## src/rtl/hazard_state_monitor_if.sv

```systemverilog
//==============================================================================
// Module      : hazard_state_monitor_if
// Description : Feature-stream and result bundle between the feature extractor
//               / safety output stage (master side) and hazard_state_monitor
//               (slave side).
//               Master drives: feat_accel_mag, feat_brake_rate, feat_valid,
//                              alarm_clear
//               Slave drives : avg_accel, state, warn, alarm, event_count,
//                              out_valid
// Revision    : 1.0 - initial release
//==============================================================================
`default_nettype none

interface hazard_state_monitor_if #(
  parameter int DATA_WIDTH = 16
);
  logic [DATA_WIDTH-1:0] feat_accel_mag;
  logic [DATA_WIDTH-1:0] feat_brake_rate;
  logic                  feat_valid;
  logic                  alarm_clear;
  logic [DATA_WIDTH-1:0] avg_accel;
  logic [1:0]            state;
  logic                  warn;
  logic                  alarm;
  logic [7:0]            event_count;
  logic                  out_valid;

  modport master (
    output feat_accel_mag, feat_brake_rate, feat_valid, alarm_clear,
    input  avg_accel, state, warn, alarm, event_count, out_valid
  );

  modport slave (
    input  feat_accel_mag, feat_brake_rate, feat_valid, alarm_clear,
    output avg_accel, state, warn, alarm, event_count, out_valid
  );
endinterface

`default_nettype wire

```

## src/rtl/hazard_state_monitor.sv

```systemverilog
//==============================================================================
// Module      : hazard_state_monitor
// Description : Smooths acceleration over a 2^WIN_LOG2 sliding window, then
//               classifies each sample against warn/alarm thresholds with
//               hysteresis and persistence. Drives state, warn/alarm flags and
//               a saturating count of ALARM entries.
// Ports       : clk  - system clock (rising edge)
//               rst  - synchronous active-high reset
//               bus  - hazard_state_monitor_if.slave
//                      in : feat_accel_mag, feat_brake_rate, feat_valid,
//                           alarm_clear
//                      out: avg_accel, state, warn, alarm, event_count,
//                           out_valid
// Pipeline    : edge N window/sum, edge N+1 avg_accel, edge N+2 state/flags
//               and out_valid pulse.
// Option      : HAZARD_LATCH_EN - when defined, ALARM exits into HOLD and
//               stays alarmed until alarm_clear; otherwise ALARM exits to
//               WARN and alarm_clear is ignored.
// Revision    : 1.0 - initial release
//==============================================================================
`default_nettype none

module hazard_state_monitor #(
  parameter int DATA_WIDTH  = 16,
  parameter int WIN_LOG2    = 2,
  parameter int ACCEL_WARN  = 1000,
  parameter int ACCEL_ALARM = 2000,
  parameter int BRAKE_ALARM = 1500,
  parameter int HYST        = 100,
  parameter int PERSIST     = 3
) (
  input  wire logic              clk,
  input  wire logic              rst,
  hazard_state_monitor_if.slave  bus
);

  localparam int WIN   = 1 << WIN_LOG2;
  localparam int SUM_W = DATA_WIDTH + WIN_LOG2;

  // Thresholds compared in 32 bits so parameters wider than the data path
  // behave sensibly. Exit levels saturate at zero, making "< 0" unreachable.
  localparam logic [31:0] C_ACCEL_WARN  = 32'(ACCEL_WARN);
  localparam logic [31:0] C_ACCEL_ALARM = 32'(ACCEL_ALARM);
  localparam logic [31:0] C_BRAKE_ALARM = 32'(BRAKE_ALARM);
  localparam logic [31:0] C_ACCEL_WARN_EXIT =
    (ACCEL_WARN > HYST) ? 32'(ACCEL_WARN - HYST) : 32'd0;
  localparam logic [31:0] C_ACCEL_ALARM_EXIT =
    (ACCEL_ALARM > HYST) ? 32'(ACCEL_ALARM - HYST) : 32'd0;
  localparam logic [31:0] C_BRAKE_ALARM_EXIT =
    (BRAKE_ALARM > HYST) ? 32'(BRAKE_ALARM - HYST) : 32'd0;
  localparam logic [3:0]  C_PERSIST = 4'(PERSIST);

  typedef enum logic [1:0] {
    ST_NORMAL = 2'd0,
    ST_WARN   = 2'd1,
    ST_ALARM  = 2'd2,
    ST_HOLD   = 2'd3
  } state_t;

  // ---------------------------------------------------------------------------
  // Stage 1: sliding window and running sum
  // ---------------------------------------------------------------------------
  logic [DATA_WIDTH-1:0] r_win [WIN];
  logic [SUM_W-1:0]      r_sum;
  logic [DATA_WIDTH-1:0] r_brake1;
  logic                  r_v1;

  always_ff @(posedge clk) begin
    if (rst) begin
      for (int i = 0; i < WIN; i++) r_win[i] <= '0;
      r_sum    <= '0;
      r_brake1 <= '0;
      r_v1     <= 1'b0;
    end else begin
      r_v1 <= bus.feat_valid;
      if (bus.feat_valid) begin
        r_win[0] <= bus.feat_accel_mag;
        for (int i = 1; i < WIN; i++) r_win[i] <= r_win[i-1];
        // Sum still contains the outgoing sample, so the subtraction never
        // underflows and the result always fits SUM_W bits.
        r_sum    <= r_sum + SUM_W'(bus.feat_accel_mag) - SUM_W'(r_win[WIN-1]);
        r_brake1 <= bus.feat_brake_rate;
      end
    end
  end

  // ---------------------------------------------------------------------------
  // Stage 2: registered average, brake delayed to stay paired with it
  // ---------------------------------------------------------------------------
  logic [DATA_WIDTH-1:0] r_avg;
  logic [DATA_WIDTH-1:0] r_brake2;
  logic                  r_v2;

  always_ff @(posedge clk) begin
    if (rst) begin
      r_avg    <= '0;
      r_brake2 <= '0;
      r_v2     <= 1'b0;
    end else begin
      r_v2 <= r_v1;
      if (r_v1) begin
        r_avg    <= r_sum[SUM_W-1:WIN_LOG2];
        r_brake2 <= r_brake1;
      end
    end
  end

  // ---------------------------------------------------------------------------
  // Stage 3: classification
  // ---------------------------------------------------------------------------
  logic [31:0] w_avg32;
  logic [31:0] w_brk32;
  logic        w_hot;
  logic        w_warm;
  logic        w_cool_alarm;
  logic        w_cool_warn;

  assign w_avg32      = 32'(r_avg);
  assign w_brk32      = 32'(r_brake2);
  assign w_hot        = (w_avg32 >= C_ACCEL_ALARM) || (w_brk32 >= C_BRAKE_ALARM);
  assign w_warm       = (w_avg32 >= C_ACCEL_WARN);
  assign w_cool_alarm = (w_avg32 < C_ACCEL_ALARM_EXIT) &&
                        (w_brk32 < C_BRAKE_ALARM_EXIT);
  assign w_cool_warn  = w_cool_alarm && (w_avg32 < C_ACCEL_WARN_EXIT);

  state_t     r_state;
  state_t     w_state_next;
  logic [3:0] r_pcnt;
  logic [3:0] w_pcnt_next;
  logic [3:0] w_pcnt_inc;
  logic       w_persisted;
  logic       r_last_cw;
  logic       w_last_cw_next;
  logic [7:0] r_events;
  logic [7:0] w_events_next;
  logic       r_out_valid;

  always_ff @(posedge clk) begin
    if (rst) begin
      r_state     <= ST_NORMAL;
      r_pcnt      <= '0;
      r_last_cw   <= 1'b0;
      r_events    <= '0;
      r_out_valid <= 1'b0;
    end else begin
      r_state     <= w_state_next;
      r_pcnt      <= w_pcnt_next;
      r_last_cw   <= w_last_cw_next;
      r_events    <= w_events_next;
      r_out_valid <= r_v2;
    end
  end

  always_comb begin
    w_state_next   = r_state;
    w_pcnt_next    = r_pcnt;
    w_last_cw_next = r_last_cw;
    w_events_next  = r_events;

    // Persisted means the current hot sample is the PERSIST-th in a row.
    w_pcnt_inc  = (r_pcnt >= C_PERSIST) ? C_PERSIST : r_pcnt + 4'd1;
    w_persisted = w_hot && (w_pcnt_inc == C_PERSIST);

    if (r_v2) begin
      w_pcnt_next    = w_hot ? w_pcnt_inc : 4'd0;
      w_last_cw_next = w_cool_warn;
      case (r_state)
        ST_NORMAL: begin
          if (w_persisted)          w_state_next = ST_ALARM;
          else if (w_hot || w_warm) w_state_next = ST_WARN;
        end
        ST_WARN: begin
          if (w_persisted)      w_state_next = ST_ALARM;
          else if (w_cool_warn) w_state_next = ST_NORMAL;
        end
        ST_ALARM: begin
          if (w_cool_alarm) begin
`ifdef HAZARD_LATCH_EN
            w_state_next = ST_HOLD;
`else
            w_state_next = ST_WARN;
`endif
          end
        end
`ifdef HAZARD_LATCH_EN
        ST_HOLD: begin
          if (w_persisted)                           w_state_next = ST_ALARM;
          else if (bus.alarm_clear && w_cool_warn)   w_state_next = ST_NORMAL;
        end
`endif
        default: w_state_next = ST_NORMAL;
      endcase
    end
`ifdef HAZARD_LATCH_EN
    // Operator clear between samples uses the most recent sample's verdict.
    else if (r_state == ST_HOLD && bus.alarm_clear && r_last_cw) begin
      w_state_next = ST_NORMAL;
    end
`endif

    if (w_state_next == ST_ALARM && r_state != ST_ALARM && r_events != 8'hFF)
      w_events_next = r_events + 8'd1;
  end

`ifndef HAZARD_LATCH_EN
  // Clear input and last-verdict flag have no function without the latch.
  logic w_unused;
  assign w_unused = &{1'b0, bus.alarm_clear, r_last_cw};
`endif

  assign bus.avg_accel   = r_avg;
  assign bus.state       = r_state;
  assign bus.warn        = (r_state == ST_WARN);
  assign bus.alarm       = (r_state == ST_ALARM) || (r_state == ST_HOLD);
  assign bus.event_count = r_events;
  assign bus.out_valid   = r_out_valid;

endmodule

`default_nettype wire

```

## src/flat_wrapper.sv

```systemverilog
// flat-port wrapper written by rule: the top's interface ports become plain ports
module hazard_state_monitor_flat 
#(
  parameter int DATA_WIDTH  = 16,
  parameter int WIN_LOG2    = 2,
  parameter int ACCEL_WARN  = 1000,
  parameter int ACCEL_ALARM = 2000,
  parameter int BRAKE_ALARM = 1500,
  parameter int HYST        = 100,
  parameter int PERSIST     = 3
)
  (clk, rst, bus_feat_accel_mag, bus_feat_brake_rate, bus_feat_valid, bus_alarm_clear, bus_avg_accel, bus_state, bus_warn, bus_alarm, bus_event_count, bus_out_valid);
  hazard_state_monitor_if #(.DATA_WIDTH(DATA_WIDTH)) bus_i ();
  input  wire logic clk;
  input  wire logic rst;
  input wire logic [$bits(bus_i.feat_accel_mag)-1:0] bus_feat_accel_mag;
  input wire logic [$bits(bus_i.feat_brake_rate)-1:0] bus_feat_brake_rate;
  input wire logic [$bits(bus_i.feat_valid)-1:0] bus_feat_valid;
  input wire logic [$bits(bus_i.alarm_clear)-1:0] bus_alarm_clear;
  output wire logic [$bits(bus_i.avg_accel)-1:0] bus_avg_accel;
  output wire logic [$bits(bus_i.state)-1:0] bus_state;
  output wire logic [$bits(bus_i.warn)-1:0] bus_warn;
  output wire logic [$bits(bus_i.alarm)-1:0] bus_alarm;
  output wire logic [$bits(bus_i.event_count)-1:0] bus_event_count;
  output wire logic [$bits(bus_i.out_valid)-1:0] bus_out_valid;
  assign bus_i.feat_accel_mag = bus_feat_accel_mag;
  assign bus_i.feat_brake_rate = bus_feat_brake_rate;
  assign bus_i.feat_valid = bus_feat_valid;
  assign bus_i.alarm_clear = bus_alarm_clear;
  assign bus_avg_accel = bus_i.avg_accel;
  assign bus_state = bus_i.state;
  assign bus_warn = bus_i.warn;
  assign bus_alarm = bus_i.alarm;
  assign bus_event_count = bus_i.event_count;
  assign bus_out_valid = bus_i.out_valid;
  hazard_state_monitor #(.DATA_WIDTH(DATA_WIDTH), .WIN_LOG2(WIN_LOG2), .ACCEL_WARN(ACCEL_WARN), .ACCEL_ALARM(ACCEL_ALARM), .BRAKE_ALARM(BRAKE_ALARM), .HYST(HYST), .PERSIST(PERSIST)) u_core (.clk(clk), .rst(rst), .bus(bus_i));
endmodule
```

## config.mk

```make
export PLATFORM = ihp-sg13g2
export DESIGN_NAME = hazard_state_monitor_flat
export DESIGN_NICKNAME = d
export VERILOG_FILES = /design/src/rtl/hazard_state_monitor_if.sv /design/src/rtl/hazard_state_monitor.sv /design/src/flat_wrapper.sv
export SDC_FILE = /design/constraint.sdc
export NUM_CORES = 1
export LEC_CHECK = 0
export BUFFER_PORTS_ARGS = -buffer_cell sg13g2_buf_2
export CORE_ASPECT_RATIO = 1.25
export CORE_MARGIN = 20
export CORE_UTILIZATION = 50
export DETAILED_ROUTE_END_ITERATION = 10
export PLACE_DENSITY = 0.73
export REMOVE_ABC_BUFFERS = 1
export SLEW_MARGIN = 20
export SYNTH_ARGS = -nofsm -noshare
export SYNTH_HDL_FRONTEND = slang
export SYNTH_SLANG_ARGS = --single-unit
```

## constraint.sdc

```tcl
create_clock -name clk -period 2.5 [get_ports clk]
set_clock_uncertainty 0.2 [all_clocks]
set_input_delay 0.25 -clock clk [delete_from_list [all_inputs] [get_ports clk]]
set_output_delay 0.25 -clock clk [all_outputs]
set_load 0.03 [all_outputs]
```

== Word-level counts from Yosys, hierarchy flattened ==
Memory sizes are Yosys's and may differ from the RTL's.
Index checks and enable logic that the tools add are counted.

* Register bits after elaboration: 83
* Bits in writable memories: 64
* Input bits: 36
* Output and inout bits: 29
* Logic and storage cells: 60
* Memories kept: 1

* Add/subtract/negate cells: 4
* Order comparisons: 7
* Equal/unequal tests: 7
* Muxes and demuxes: 18
* Bitwise gates (word level): 4
* Reductions and logical operators: 9

{| class="wikitable"
|+ Memory list
! name !! depth !! width !! read ports !! clocked after Yosys merged registers in !! write ports !! line !! RTL
|-
| u_core.r_win || 4 || 16 || 4 || 0 || 4 || hazard_state_monitor.sv:63 || <nowiki>logic [DATA_WIDTH-1:0] r_win [WIN];</nowiki>
|}

{| class="wikitable"
|+ Operators by type and width
! operator !! count
|-
| 16-bit 2-to-1 mux || 4
|-
| 16-bit by 11-bit >= comparator with 1-bit output (second input constant) || 2
|-
| 16-bit by 11-bit < comparator with 1-bit output (second input constant) || 2
|-
| 18-bit by 16-bit adder with 18-bit output || 1
|-
| 18-bit by 16-bit subtractor with 18-bit output || 1
|-
| 16-bit by 10-bit >= comparator with 1-bit output (second input constant) || 1
|-
| 16-bit by 10-bit < comparator with 1-bit output (second input constant) || 1
|-
| 2-bit 2-to-1 mux || 6
|-
| 8-bit by 1-bit adder with 8-bit output (second input constant) || 1
|-
| 4-bit 2-to-1 mux || 2
|-
| 8-bit inequality test (second input constant) || 1
|-
| 2-bit == test (second input constant) || 3
|-
| 2-bit one-hot mux with 3 select lines || 1
|-
| 1-bit logical AND || 5
|-
| 1-bit 2-to-1 mux || 5
|-
| 4-bit by 1-bit adder with 4-bit output (second input constant) || 1
|-
| 4-bit by 2-bit == test with 1-bit output (second input constant) || 1
|-
| 4-bit by 2-bit >= comparator with 1-bit output (second input constant) || 1
|-
| 1-bit OR || 4
|-
| 1-bit logical OR || 3
|-
| 2-bit by 1-bit == test with 1-bit output (second input constant) || 1
|-
| 2-bit logical NOT || 1
|-
| 2-bit inequality test (second input constant) || 1
|}

== Logic depth before layout (Yosys ltp) ==
Gate-level depths: netlist of the first run.

* Depth after elaboration: 10
* Mapped depth: 13
* Depth with buffers taken out: 12

== Least setup slack after synthesis of the first run ==
No wires, ideal clock.

* Kind: input to register
* Start point: in bus_feat_accel_mag[1]
* End point: reg u_core.r_sum[17]
* Library setup time: 0.122 ns
* Data arrival time: 2.106 ns
* Data required time: 2.178 ns
* Setup slack: 0.072 ns
* Stages on the path: 12
* Path buffers: 0
* Cells stage by stage: xor2_1 xor2_1 o21ai_1 a221oi_1 a221oi_1 a21o_1 a21o_2 nand3_1 a221oi_1 nand3_1 mux2_1 mux2_1

* Longest elaborated chain between the ends: 2

{| class="wikitable"
|+ RTL lines
! element !! line !! RTL
|-
| start: declaration || flat_wrapper.sv:16 || <nowiki>input wire logic [$bits(bus_i.feat_accel_mag)-1:0] bus_feat_accel_mag;</nowiki>
|-
| 18-bit by 16-bit adder with 18-bit output || hazard_state_monitor.sv:81 || <nowiki>r_sum <= r_sum + SUM_W'(bus.feat_accel_mag) - SUM_W'(r_win[WIN-1]);</nowiki>
|-
| 18-bit by 16-bit subtractor with 18-bit output || hazard_state_monitor.sv:81 ||
|-
| end signal: assignment || hazard_state_monitor.sv:81 ||
|-
| end: declaration || hazard_state_monitor.sv:64 || <nowiki>logic [SUM_W-1:0] r_sum;</nowiki>
|}

Every way passes these cells.
A chain may end at the register's enable or synchronous reset.

==> metrics.csv, run 1 <==
stage,metric,value,unit
run_status,outcome,"finished, violations left",
run_status,violations,fanout limit,
detailed_routing,num_vias,6820,
synthesis,muxShareOfSynthArea,1.29,%
setup_path,worstSetupEndpointType,register,
floorplan,dieArea,0.0433,sq mm
clock_tree,cts.sinks,141,
pwr,p_leak,667,nW
timing,setup_ws,0.0121,ns
pwr,power_density,407,mW/mm^2
timing,grt_setup_unrepaired,true,
synthesis,ys_warn_count,1,
floorplan,core_area,0.0272,sq mm
global_routing,grt-ovfl-total,0,
detailed_routing,route.final.wire_length,24.8,mm
setup_path,critPathLaunchType,register,
placed_design,hpwl,18.4,mm
timing,fmax,402,MHz
floorplan,nWellTaps,0,
placed_design,placedCellCount,1172,
setup_path,rr_startpoint,u_core.r_win[3][1],
synthesis,synth-seq-cells,141,
timing,drv_fanout,1,
synthesis,ys.flop_type,dfrbpq_1,
synthesis,synth_comb_area_leader,simple AND/OR/NAND/NOR gates,
timing,finalHoldViolations,0,
timing,finalCriticalPeriod,2.49,ns
final_layout,diodes,0,
final_layout,drive_gt1_share,10.3,%
hold_path,hp-start,bus_feat_accel_mag[3],
synthesis,synth_cells,945,
detailed_routing,drc,0,
detailed_routing,first_iter_violations,374,
clock_tree,clock_latency,0.38,ns
pwr,combPwrFrac,16.8,%
clock_tree,clkTransAtPathRegs,0.03,ns
synthesis,synth_cell_type_count,28,
synthesis,synth.avg_cell_area,14.9,sq um
global_routing,grt_pass1_vias,6745,
final_layout,final_nets,1302,
setup_path,cp_max_fo,3,
floorplan,fp-row-count,48,
setup_path,required,2.56,ns
pwr,ir_worst_vdd,6.03,mV
global_routing,antenna_found_initial,0,
timing,report.final.slew_viol_count,0,
global_routing,grt_max_degree,17,
timing,relSlewSlack,86.9,%
timing,fin_hold_ws,0.0389,ns
hold_path,min_path_type,primary input to register,
final_layout,finalNonFillerCells,1277,
detailed_routing,ant_nets,0,
floorplan,initial_core_util,51.9,%
final_layout,num-fill-cells,1378,
timing,setup_violations,0,
clock_tree,cts_buffers,49,
final_layout,area_delta_synth_final,28.3,%
pwr,netSwitchingPower,1.59,mW
pwr,swShare,21.7,%
timing,tightest_slew,0.329,ns
synthesis,synthSimpleGateAreaFrac,24.4,%
placed_design,dp_worst_setup_slack,-0.147,ns
setup_path,worstSetupPathType,register to register,
synthesis,synth-xor-area-share,6.39,%
detailed_routing,first_pass_iters,4,
clock_tree,clock-root-buffer,buf_8,
detailed_routing,wl_per_cell,19.5,microns
placed_design,port_buffers,61,
synthesis,synth_compound_area_share,14.8,%
placed_design,placed_area,0.0159,sq mm
floorplan,ios,65,
synthesis,synth_area,0.0141,sq mm
pwr,internal_power,5.76,mW
clock_tree,htree_num_levels,5,
clock_tree,cts_buffer_depth,3,
global_routing,grtUsageTotal,7.92,%
final_layout,fin_util,66.6,%
setup_path,startpoint,u_core.r_win[3][1],
setup_path,arrival,2.55,ns
floorplan,dieHeight,228,microns
clock_tree,cts_tree,built,
final_layout,fin_area,0.0181,sq mm
synthesis,synth-seq-area-share,49.0,%
detailed_routing,via_per_inst,5.34,
job,maxCapViolations,0,
timing,timing.final.crit_share,99.5,%
global_routing,grt_pass1_wl,40.7,mm
pwr,pwr-share-seq,46.1,%
floorplan,die_x,190,microns
placed_design,place.gp.congestion,0.483,
pwr,clkPwrFrac,37.0,%
routing by layer:
metal | routed length [microns] | part of all wire (%) | track usage, % | vias up
Metal1 | - | - | - | 3755
Metal4 | 719 | 2.9 | 0.0622 | 0
Metal2 | 14400 | 58 | 21.7 | 2921
Metal5 | 0 | 0 | 0 | -
Metal3 | 9760 | 39 | 11.2 | 144
metrics by stage:
step | total power [mW] | setup TNS (ns)
2_1_floorplan | 4.23 | 0
3_3_place_gp | 4.53 | -0.312
3_5_place_dp | 4.56 | -0.416
4_1_cts | 7.34 | 0
5_1_grt | 7.67 | -0.634
6_report | 7.36 | 0
critical path, cell delays in order (launching register included):
cell,delay (ns)
dfrbpq_2,0.19
xor2_1,0.14
xor2_1,0.16
buf_1,0.10
buf_2,0.07
a21oi_2,0.05
a221oi_1,0.20
a221oi_1,0.14
buf_2,0.12
a21o_1,0.14
a21o_2,0.17
nand3_1,0.06
buf_2,0.09
mux2_1,0.16
nor3_2,0.08
mux2_1,0.18
mux2_1,0.13
synthesized netlist by cell type (11+ instances only):
master	number	share of area, %
buf_1	63	3.2
xor2_1	18	1.9
nor2_1	62	3.2
nand3_1	15	0.97
nor3_1	17	1.1
dfrbpq_1	141	49
and2_1	11	0.71
a21oi_1	156	10
xnor2_1	44	4.5
o21ai_1	36	2.3
nor2b_1	29	1.9
inv_1	21	0.81
nand2b_1	50	3.2
nand2_1	219	11
power groups by stage:
stage          logic (mW)  registers [mW]  clock network [mW]
4_1_cts              1.18            3.40                2.76
6_report             1.24            3.40                2.72
5_1_grt              1.38            3.42                2.87
2_1_floorplan       0.824            3.40                   0
3_3_place_gp         1.12            3.42                   0
3_5_place_dp         1.14            3.42                   0
kinds of logic (layout without fill, tap and decap cells):
family / count (synthesis) / after routing
DFF: 141 / 141
AOI/OAI and AO/OA: 218 / 218
and+or+nand+nor: 429 / 429
muxes: 10 / 10
buffers and inverters: 84 / 276
other: 1 / 141
xor gates and xnor gates: 62 / 62
cell type report:
cell class / instances / area [sq um] / share of cell area, %
Tie cell: 141 / 1020 / 5.66
Clock inverter: 13 / 70.8 / 0.391
Timing Repair Buffer: 193 / 1810 / 9.98
Multi-Input combinational cell: 719 / 6660 / 36.8
Sequential cell: 141 / 6910 / 38.2
Clock buffer: 49 / 1500 / 8.32
Inverter: 21 / 114 / 0.632
repair_timing:
item	in CTS	in global routing
hold buffers	31	0
setup buffers	3	9
endpoints found under the hold margin	32	0
setup endpoints to repair	3	6
resized for setup	0	15
pin swaps	2	17
cells in the final DEF (no fill, tap or decap), types with 33 or more instances in the layout:
cell	instances
xnor2_1	44
tiehi	141
o21ai_1	36
nand2b_1	50
buf_8	33
buf_1	94
dfrbpq_1	140
a21oi_1	149
inv_1	34
nand2_1	218
nor2_1	62
buf_2	68
flip-flops by register name, indices dropped and copies added (netlist names):
name                    count
u_core.bus.avg_accel       16
u_core.bus.event_count      8
u_core.bus.out_valid        1
u_core.bus.state            2
u_core.r_brake1            14
u_core.r_brake2            14
u_core.r_pcnt               2
u_core.r_sum               18
u_core.r_v1                 1
u_core.r_v2                 1
u_core.r_win               64
worst paths after layout:
kind	to	slack (ns)	cells after the start
hold / removal	u_core.r_win[0][3]	0.04	4
setup reg to reg	u_core.r_sum[15]	0.01	16
setup / recovery	u_core.r_sum[15]	0.01	16
hold reg to reg	u_core.r_win[1][14]	0.09	2
Note: power is estimated with default switching activity, not from simulation.
==> run 2: changes to the inputs <==
- CORE_ASPECT_RATIO: 1.25 -> default
- CTS_BUF_LIST: default -> sg13g2_buf_16
- SETUP_SLACK_MARGIN: default -> 0.02
==> metrics.csv, run 2 (same netlist as run 1, synthesis figures left out) <==
stage,metric,value,unit,change
timing,finalCriticalPeriod,2.50,ns,+0.0135 ns
timing,finalHoldViolations,0,,unchanged
detailed_routing,ant_nets,0,,unchanged
pwr,ir_worst_vdd,8.60,mV,+43%
final_layout,multi_input_area,0.00662,sq mm,-0.57%
setup_path,max_stage_delay,0.22,ns,+0.02 ns
final_layout,area_delta_synth_final,32.8,%,
global_routing,grt_pass1_vias,6854,,+1.6%
timing,fmax,400,MHz,-0.54%
clock_tree,cts_tree,built,,
placed_design,dp_worst_setup_slack,-0.0433,ns,+0.103 ns
clock_tree,cts_buffers,49,,unchanged
timing,grt_setup_unrepaired,true,,
final_layout,top_register,u_core.r_win,,
detailed_routing,num_vias,6806,,-0.21%
detailed_routing,route.final.wire_length,25.4,mm,+2.2%
clock_tree,cts.sinks,141,,unchanged
floorplan,core_area,0.0272,sq mm,+0.21%
run_status,violations,"fanout limit, setup timing",,
global_routing,antenna_found_initial,0,,unchanged
detailed_routing,first_pass_iters,4,,unchanged
pwr,p_leak,657,nW,-1.5%
final_layout,final_common_cell,nand2_1,,
setup_path,worstSetupPathType,register to register,,
final_layout,fin_area,0.0187,sq mm,+3.5%
detailed_routing,drc,0,,unchanged
timing,drv_fanout,1,,unchanged
clock_tree,clkTransAtPathRegs,0.02,ns,about the same
clock_tree,clock_latency,0.30,ns,-0.08 ns
timing,timing.final.crit_share,100,%,+0.54 points
setup_path,crit_buf_inv,1,,-3
placed_design,hpwl,18.4,mm,about the same
final_layout,seqCellArea,0.00691,sq mm,unchanged
global_routing,grt_max_degree,17,,unchanged
setup_path,worstSetupEndpointType,register,,
pwr,power_density,450,mW/mm^2,+11%
floorplan,dieHeight,208,microns,-8.7%
run_status,outcome,"finished, violations left",,
placed_design,placedCellCount,1177,,+0.43%
detailed_routing,first_iter_violations,289,,-23%
timing,tightest_slew,0.324,ns,-0.00486 ns
timing,relSlewSlack,87.1,%,+0.19 points
floorplan,dieArea,0.0432,sq mm,-0.19%
final_layout,most-common-layout-cells,"nand2_1 (219), a21oi_1 (155), tiehi (141), dfrbpq_1 (140), buf_1 (98)",,
floorplan,ios,65,,unchanged
final_layout,num-fill-cells,1332,,-3.3%
clock_tree,cts_buffer_depth,3,,unchanged
placed_design,placed_area,0.0159,sq mm,+0.21%
final_layout,diodes,0,,unchanged
detailed_routing,via_per_inst,5.34,,about the same
floorplan,nWellTaps,0,,unchanged
setup_path,path_cells,xor2_1 -> xor2_1 -> o21ai_1 -> buf_2 -> a21oi_2 -> a221oi_1 -> a21o_1 -> a21o_2 -> nand3_1 -> a221oi_1 -> nand3_1 -> mux2_1 -> mux2_1,,
setup_path,crit_slowest_cell,a221oi_1,,
final_layout,drive_gt1_share,9.34,%,-0.92 points
pwr,power,8.43,mW,+15%
final_layout,finalNonFillerCells,1274,,-0.23%
clock_tree,htree_num_levels,5,,unchanged
detailed_routing,wl_per_cell,19.9,microns,+2.5%
floorplan,initial_core_util,51.8,%,-0.11 points
setup_path,critPathLaunchType,register,,
setup_path,crit_family,compound AO/OA/AOI/OAI gates,,
timing,setup_ws,-0.00135,ns,-0.0135 ns
global_routing,grt-ovfl-total,0,,unchanged
job,maxCapViolations,0,,unchanged
final_layout,largest_register_ffs,64,,unchanged
setup_path,required,2.47,ns,-0.09 ns
global_routing,grtUsageTotal,8.11,%,+0.19 points
setup_path,cp_max_fo,4,,+1
floorplan,die_x,208,microns,+9.3%
setup_path,arrival,2.47,ns,-0.08 ns
hold_path,min_path_type,primary input to register,,
timing,setup_violations,1,,+1
clock_tree,clock-root-buffer,buf_16,,
global_routing,grt_pass1_wl,41.5,mm,+1.9%
final_layout,final_nets,1299,,-0.23%
placed_design,port_buffers,61,,unchanged
timing,report.final.slew_viol_count,0,,unchanged
floorplan,fp-row-count,43,,-10%
placed_design,place.gp.congestion,0.473,,-2.0%
[run 2: metrics by stage]
stage                     hold slack, ns  util, %  setup TNS [ns]
final                             0.0336     68.7        -0.00135
after global routing              0.0485     68.7          -0.932
after CTS                         0.0117     68.5               0
after detailed placement          0.0862     58.4          -0.106
after global placement            0.0835     58.4         -0.0635
after floorplan                   0.0655        -               0
[run 2: final cells by class]
type,count,share of cell area (%)
Inverter,21,0.611
Multi-Input combinational cell,719,35.4
Clock inverter,13,0.378
Tie cell,141,5.47
Timing Repair Buffer,190,9.38
Clock buffer,49,11.9
Sequential cell,141,36.9
[run 2: worst register-to-register path, delay by kind of cell (launching register included)]
kind                      cells  stage delay [ns]
DFF                           1             0.19
xor gates and xnor gates      2             0.26
AOI/OAI and AO/OA             6             0.98
muxes                         2             0.33
and+or+nand+nor               2             0.28
buffers and inverters         1             0.12
[run 2: per-layer routing]
metal | global-route usage (%) | share of wire [%] | vias to the layer above | wire [microns]
Metal2 | 21.3 | 56 | 2989 | 14300
Metal4 | 0 | 2.1 | 0 | 523
Metal3 | 12.1 | 41 | 83 | 10500
Metal5 | 0 | 0 | - | 0
Metal1 | - | - | 3734 | -
[run 2: path summary, 6_finish.rpt]
path,slack (ns),from,cells past startpoint,to
setup / recovery,-0.001,u_core.r_win[3][1],13,u_core.r_sum[16]
hold / removal,0.03,bus_feat_accel_mag[8],3,u_core.r_win[0][8]
setup reg to reg,-0.001,u_core.r_win[3][1],13,u_core.r_sum[16]
hold reg to reg,0.09,u_core.r_win[0][3],2,u_core.r_win[1][3]
[run 2: repair_timing]
action / CTS / global route
endpoints found under the setup margin: 2 / 6
endpoints found under the hold margin: 27 / 1
pin swaps: 7 / 15
gates resized for setup: 1 / 3
hold buffers: 27 / 1
setup buffers: 3 / 4
[run 2: where the power goes]
group	internal [mW]	switching [mW]	total (mW)
Sequential	3.28	0.118	3.40
Clock	2.85	0.971	3.82
Combinational	0.561	0.649	1.21
==> run 3: changes to the inputs <==
- CORE_ASPECT_RATIO: default -> 1.1
==> metrics.csv, run 3 (same netlist as run 1, synthesis figures left out) <==
stage,metric,value,unit,change
floorplan,nWellTaps,0,,unchanged
final_layout,most-common-layout-cells,"nand2_1 (219), a21oi_1 (154), tiehi (141), dfrbpq_1 (139), buf_1 (95)",,
final_layout,multi_input_area,0.00662,sq mm,about the same
detailed_routing,first_iter_violations,307,,+6.2%
placed_design,port_buffers,61,,unchanged
global_routing,grt-ovfl-total,0,,unchanged
timing,report.final.slew_viol_count,0,,unchanged
setup_path,arrival,2.42,ns,-0.05 ns
global_routing,grt_pass1_wl,41.8,mm,+0.75%
setup_path,worstSetupEndpointType,register,,
timing,relSlewSlack,85.9,%,-1.1 points
clock_tree,cts.sinks,141,,unchanged
clock_tree,cts_buffer_depth,3,,unchanged
floorplan,dieArea,0.0432,sq mm,about the same
placed_design,dp_worst_setup_slack,-0.0658,ns,-0.0225 ns
timing,fmax,409,MHz,+2.3%
floorplan,die_x,200,microns,-3.8%
pwr,p_leak,656,nW,-0.16%
pwr,ir_worst_vdd,10.8,mV,+25%
timing,tightest_slew,0.353,ns,+0.0288 ns
detailed_routing,route.metal3.wl,10.6,mm,+0.55%
floorplan,dieHeight,216,microns,+3.9%
detailed_routing,wl_per_cell,20.2,microns,+1.2%
detailed_routing,wl_metal4,452,microns,-14%
final_layout,fin_util,68.7,%,about the same
placed_design,hpwl,18.6,mm,+0.99%
hold_path,min_path_type,primary input to register,,
floorplan,fp-row-count,45,,+4.7%
clock_tree,htree_num_levels,5,,unchanged
setup_path,required,2.48,ns,about the same
timing,drv_fanout,1,,unchanged
clock_tree,clock_latency,0.30,ns,about the same
final_layout,final_nets,1295,,-0.31%
final_layout,largest_register_ffs,64,,unchanged
run_status,outcome,"finished, violations left",,
timing,finalCriticalPeriod,2.44,ns,-0.0564 ns
final_layout,seqCellArea,0.00691,sq mm,about the same
clock_tree,clkTransAtPathRegs,0.02,ns,about the same
final_layout,top_register,u_core.r_win,,
floorplan,ios,65,,unchanged
detailed_routing,metal2_length,14.6,mm,+1.7%
floorplan,core_area,0.0272,sq mm,-0.15%
timing,setup_violations,0,,-1
clock_tree,cts_buffers,49,,unchanged
setup_path,critPathLaunchType,primary input,,
detailed_routing,drc,0,,unchanged
timing,finalHoldViolations,0,,unchanged
placed_design,place.gp.congestion,0.471,,-0.47%
clock_tree,cts_tree,built,,
pwr,power_density,451,mW/mm^2,+0.27%
global_routing,grt_max_degree,17,,unchanged
final_layout,final_common_cell,nand2_1,,
detailed_routing,via_per_inst,5.35,,about the same
job,maxCapViolations,0,,unchanged
pwr,power,8.44,mW,+0.14%
setup_path,worstSetupPathType,primary input to register,,
final_layout,finalNonFillerCells,1270,,-0.31%
clock_tree,clock-root-buffer,buf_16,,
setup_path,cp_max_fo,8,,+4
global_routing,grtUsageTotal,8.00,%,-0.11 points
final_layout,num-fill-cells,1304,,-2.1%
run_status,violations,fanout limit,,
floorplan,initial_core_util,51.8,%,+0.076 points
final_layout,diodes,0,,unchanged
global_routing,grt_pass1_vias,6939,,+1.2%
final_layout,area_delta_synth_final,32.6,%,
detailed_routing,first_pass_iters,4,,unchanged
timing,timing.final.crit_share,97.8,%,-2.3 points
timing,grt_setup_unrepaired,true,,
global_routing,antenna_found_initial,0,,unchanged
timing,setup_ws,0.0551,ns,+0.0564 ns
detailed_routing,num_vias,6790,,-0.24%
final_layout,drive_gt1_share,9.37,%,+0.029 points
detailed_routing,route.final.wire_length,25.6,mm,+0.90%
detailed_routing,ant_nets,0,,unchanged
placed_design,placedCellCount,1173,,-0.34%
-- run 3: worst max-delay path, cell delays in order --
cell,delay (ns)
dlygate4sd3_1,0.36
buf_2,0.12
xnor2_1,0.15
xnor2_1,0.12
nor2_1,0.07
nor2_1,0.09
nand4_1,0.14
a21o_1,0.17
a21o_2,0.15
a21oi_1,0.14
mux2_1,0.20
nor3_1,0.12
mux2_1,0.19
mux2_1,0.13
-- run 3: timing repair --
action	in CTS	in global routing
setup buffers	0	7
hold buffers	27	1
setup endpoints to repair	0	5
resized for setup	0	7
endpoints found under the hold margin	26	2
-- run 3: layout make-up --
class                      instances  area share (%)
multi-input combinational        719            35.4
clock inverter                    13           0.379
timing repair buffer             186            9.26
inverter                          21           0.612
tie                              141            5.48
sequential                       141            37.0
clock buffer                      49            11.9
-- run 3: layer usage --
layer   vias to the layer above  track usage (%)  share of wire, %
Metal2                     2949             20.2                57
Metal4                        2           0.0899               1.8
Metal3                      105             12.4                41
Metal5                        -                0             0.012
Metal1                     3734                -                 -
-- run 3: power by group --
group | switching [mW] | internal (mW) | total (mW)
logic | 0.658 | 0.551 | 1.21
registers | 0.122 | 3.28 | 3.40
clock network | 0.979 | 2.85 | 3.83
total | 1.76 | 6.68 | 8.44
-- run 3: worst paths after layout --
path                          from                  to  slack (ns)  cells after the start
max          bus_feat_accel_mag[8]    u_core.r_sum[15]        0.06                     14
min          bus_feat_accel_mag[7]  u_core.r_win[0][7]        0.05                      4
min reg2reg     u_core.r_win[1][7]  u_core.r_win[2][7]        0.08                      2
max reg2reg     u_core.r_win[3][1]    u_core.r_sum[16]        0.10                     13
-- run 3: stage by stage --
step                      TNS (ns)  hold WS [ns]  area [sq um]
after floorplan                  0        0.0655         14700
after global placement     -0.0696        0.0802         15900
after global routing       -0.0662        0.0190         18700
final                            0        0.0549         18700
after CTS                        0       0.00261         18600
after detailed placement    -0.210        0.0856         15900
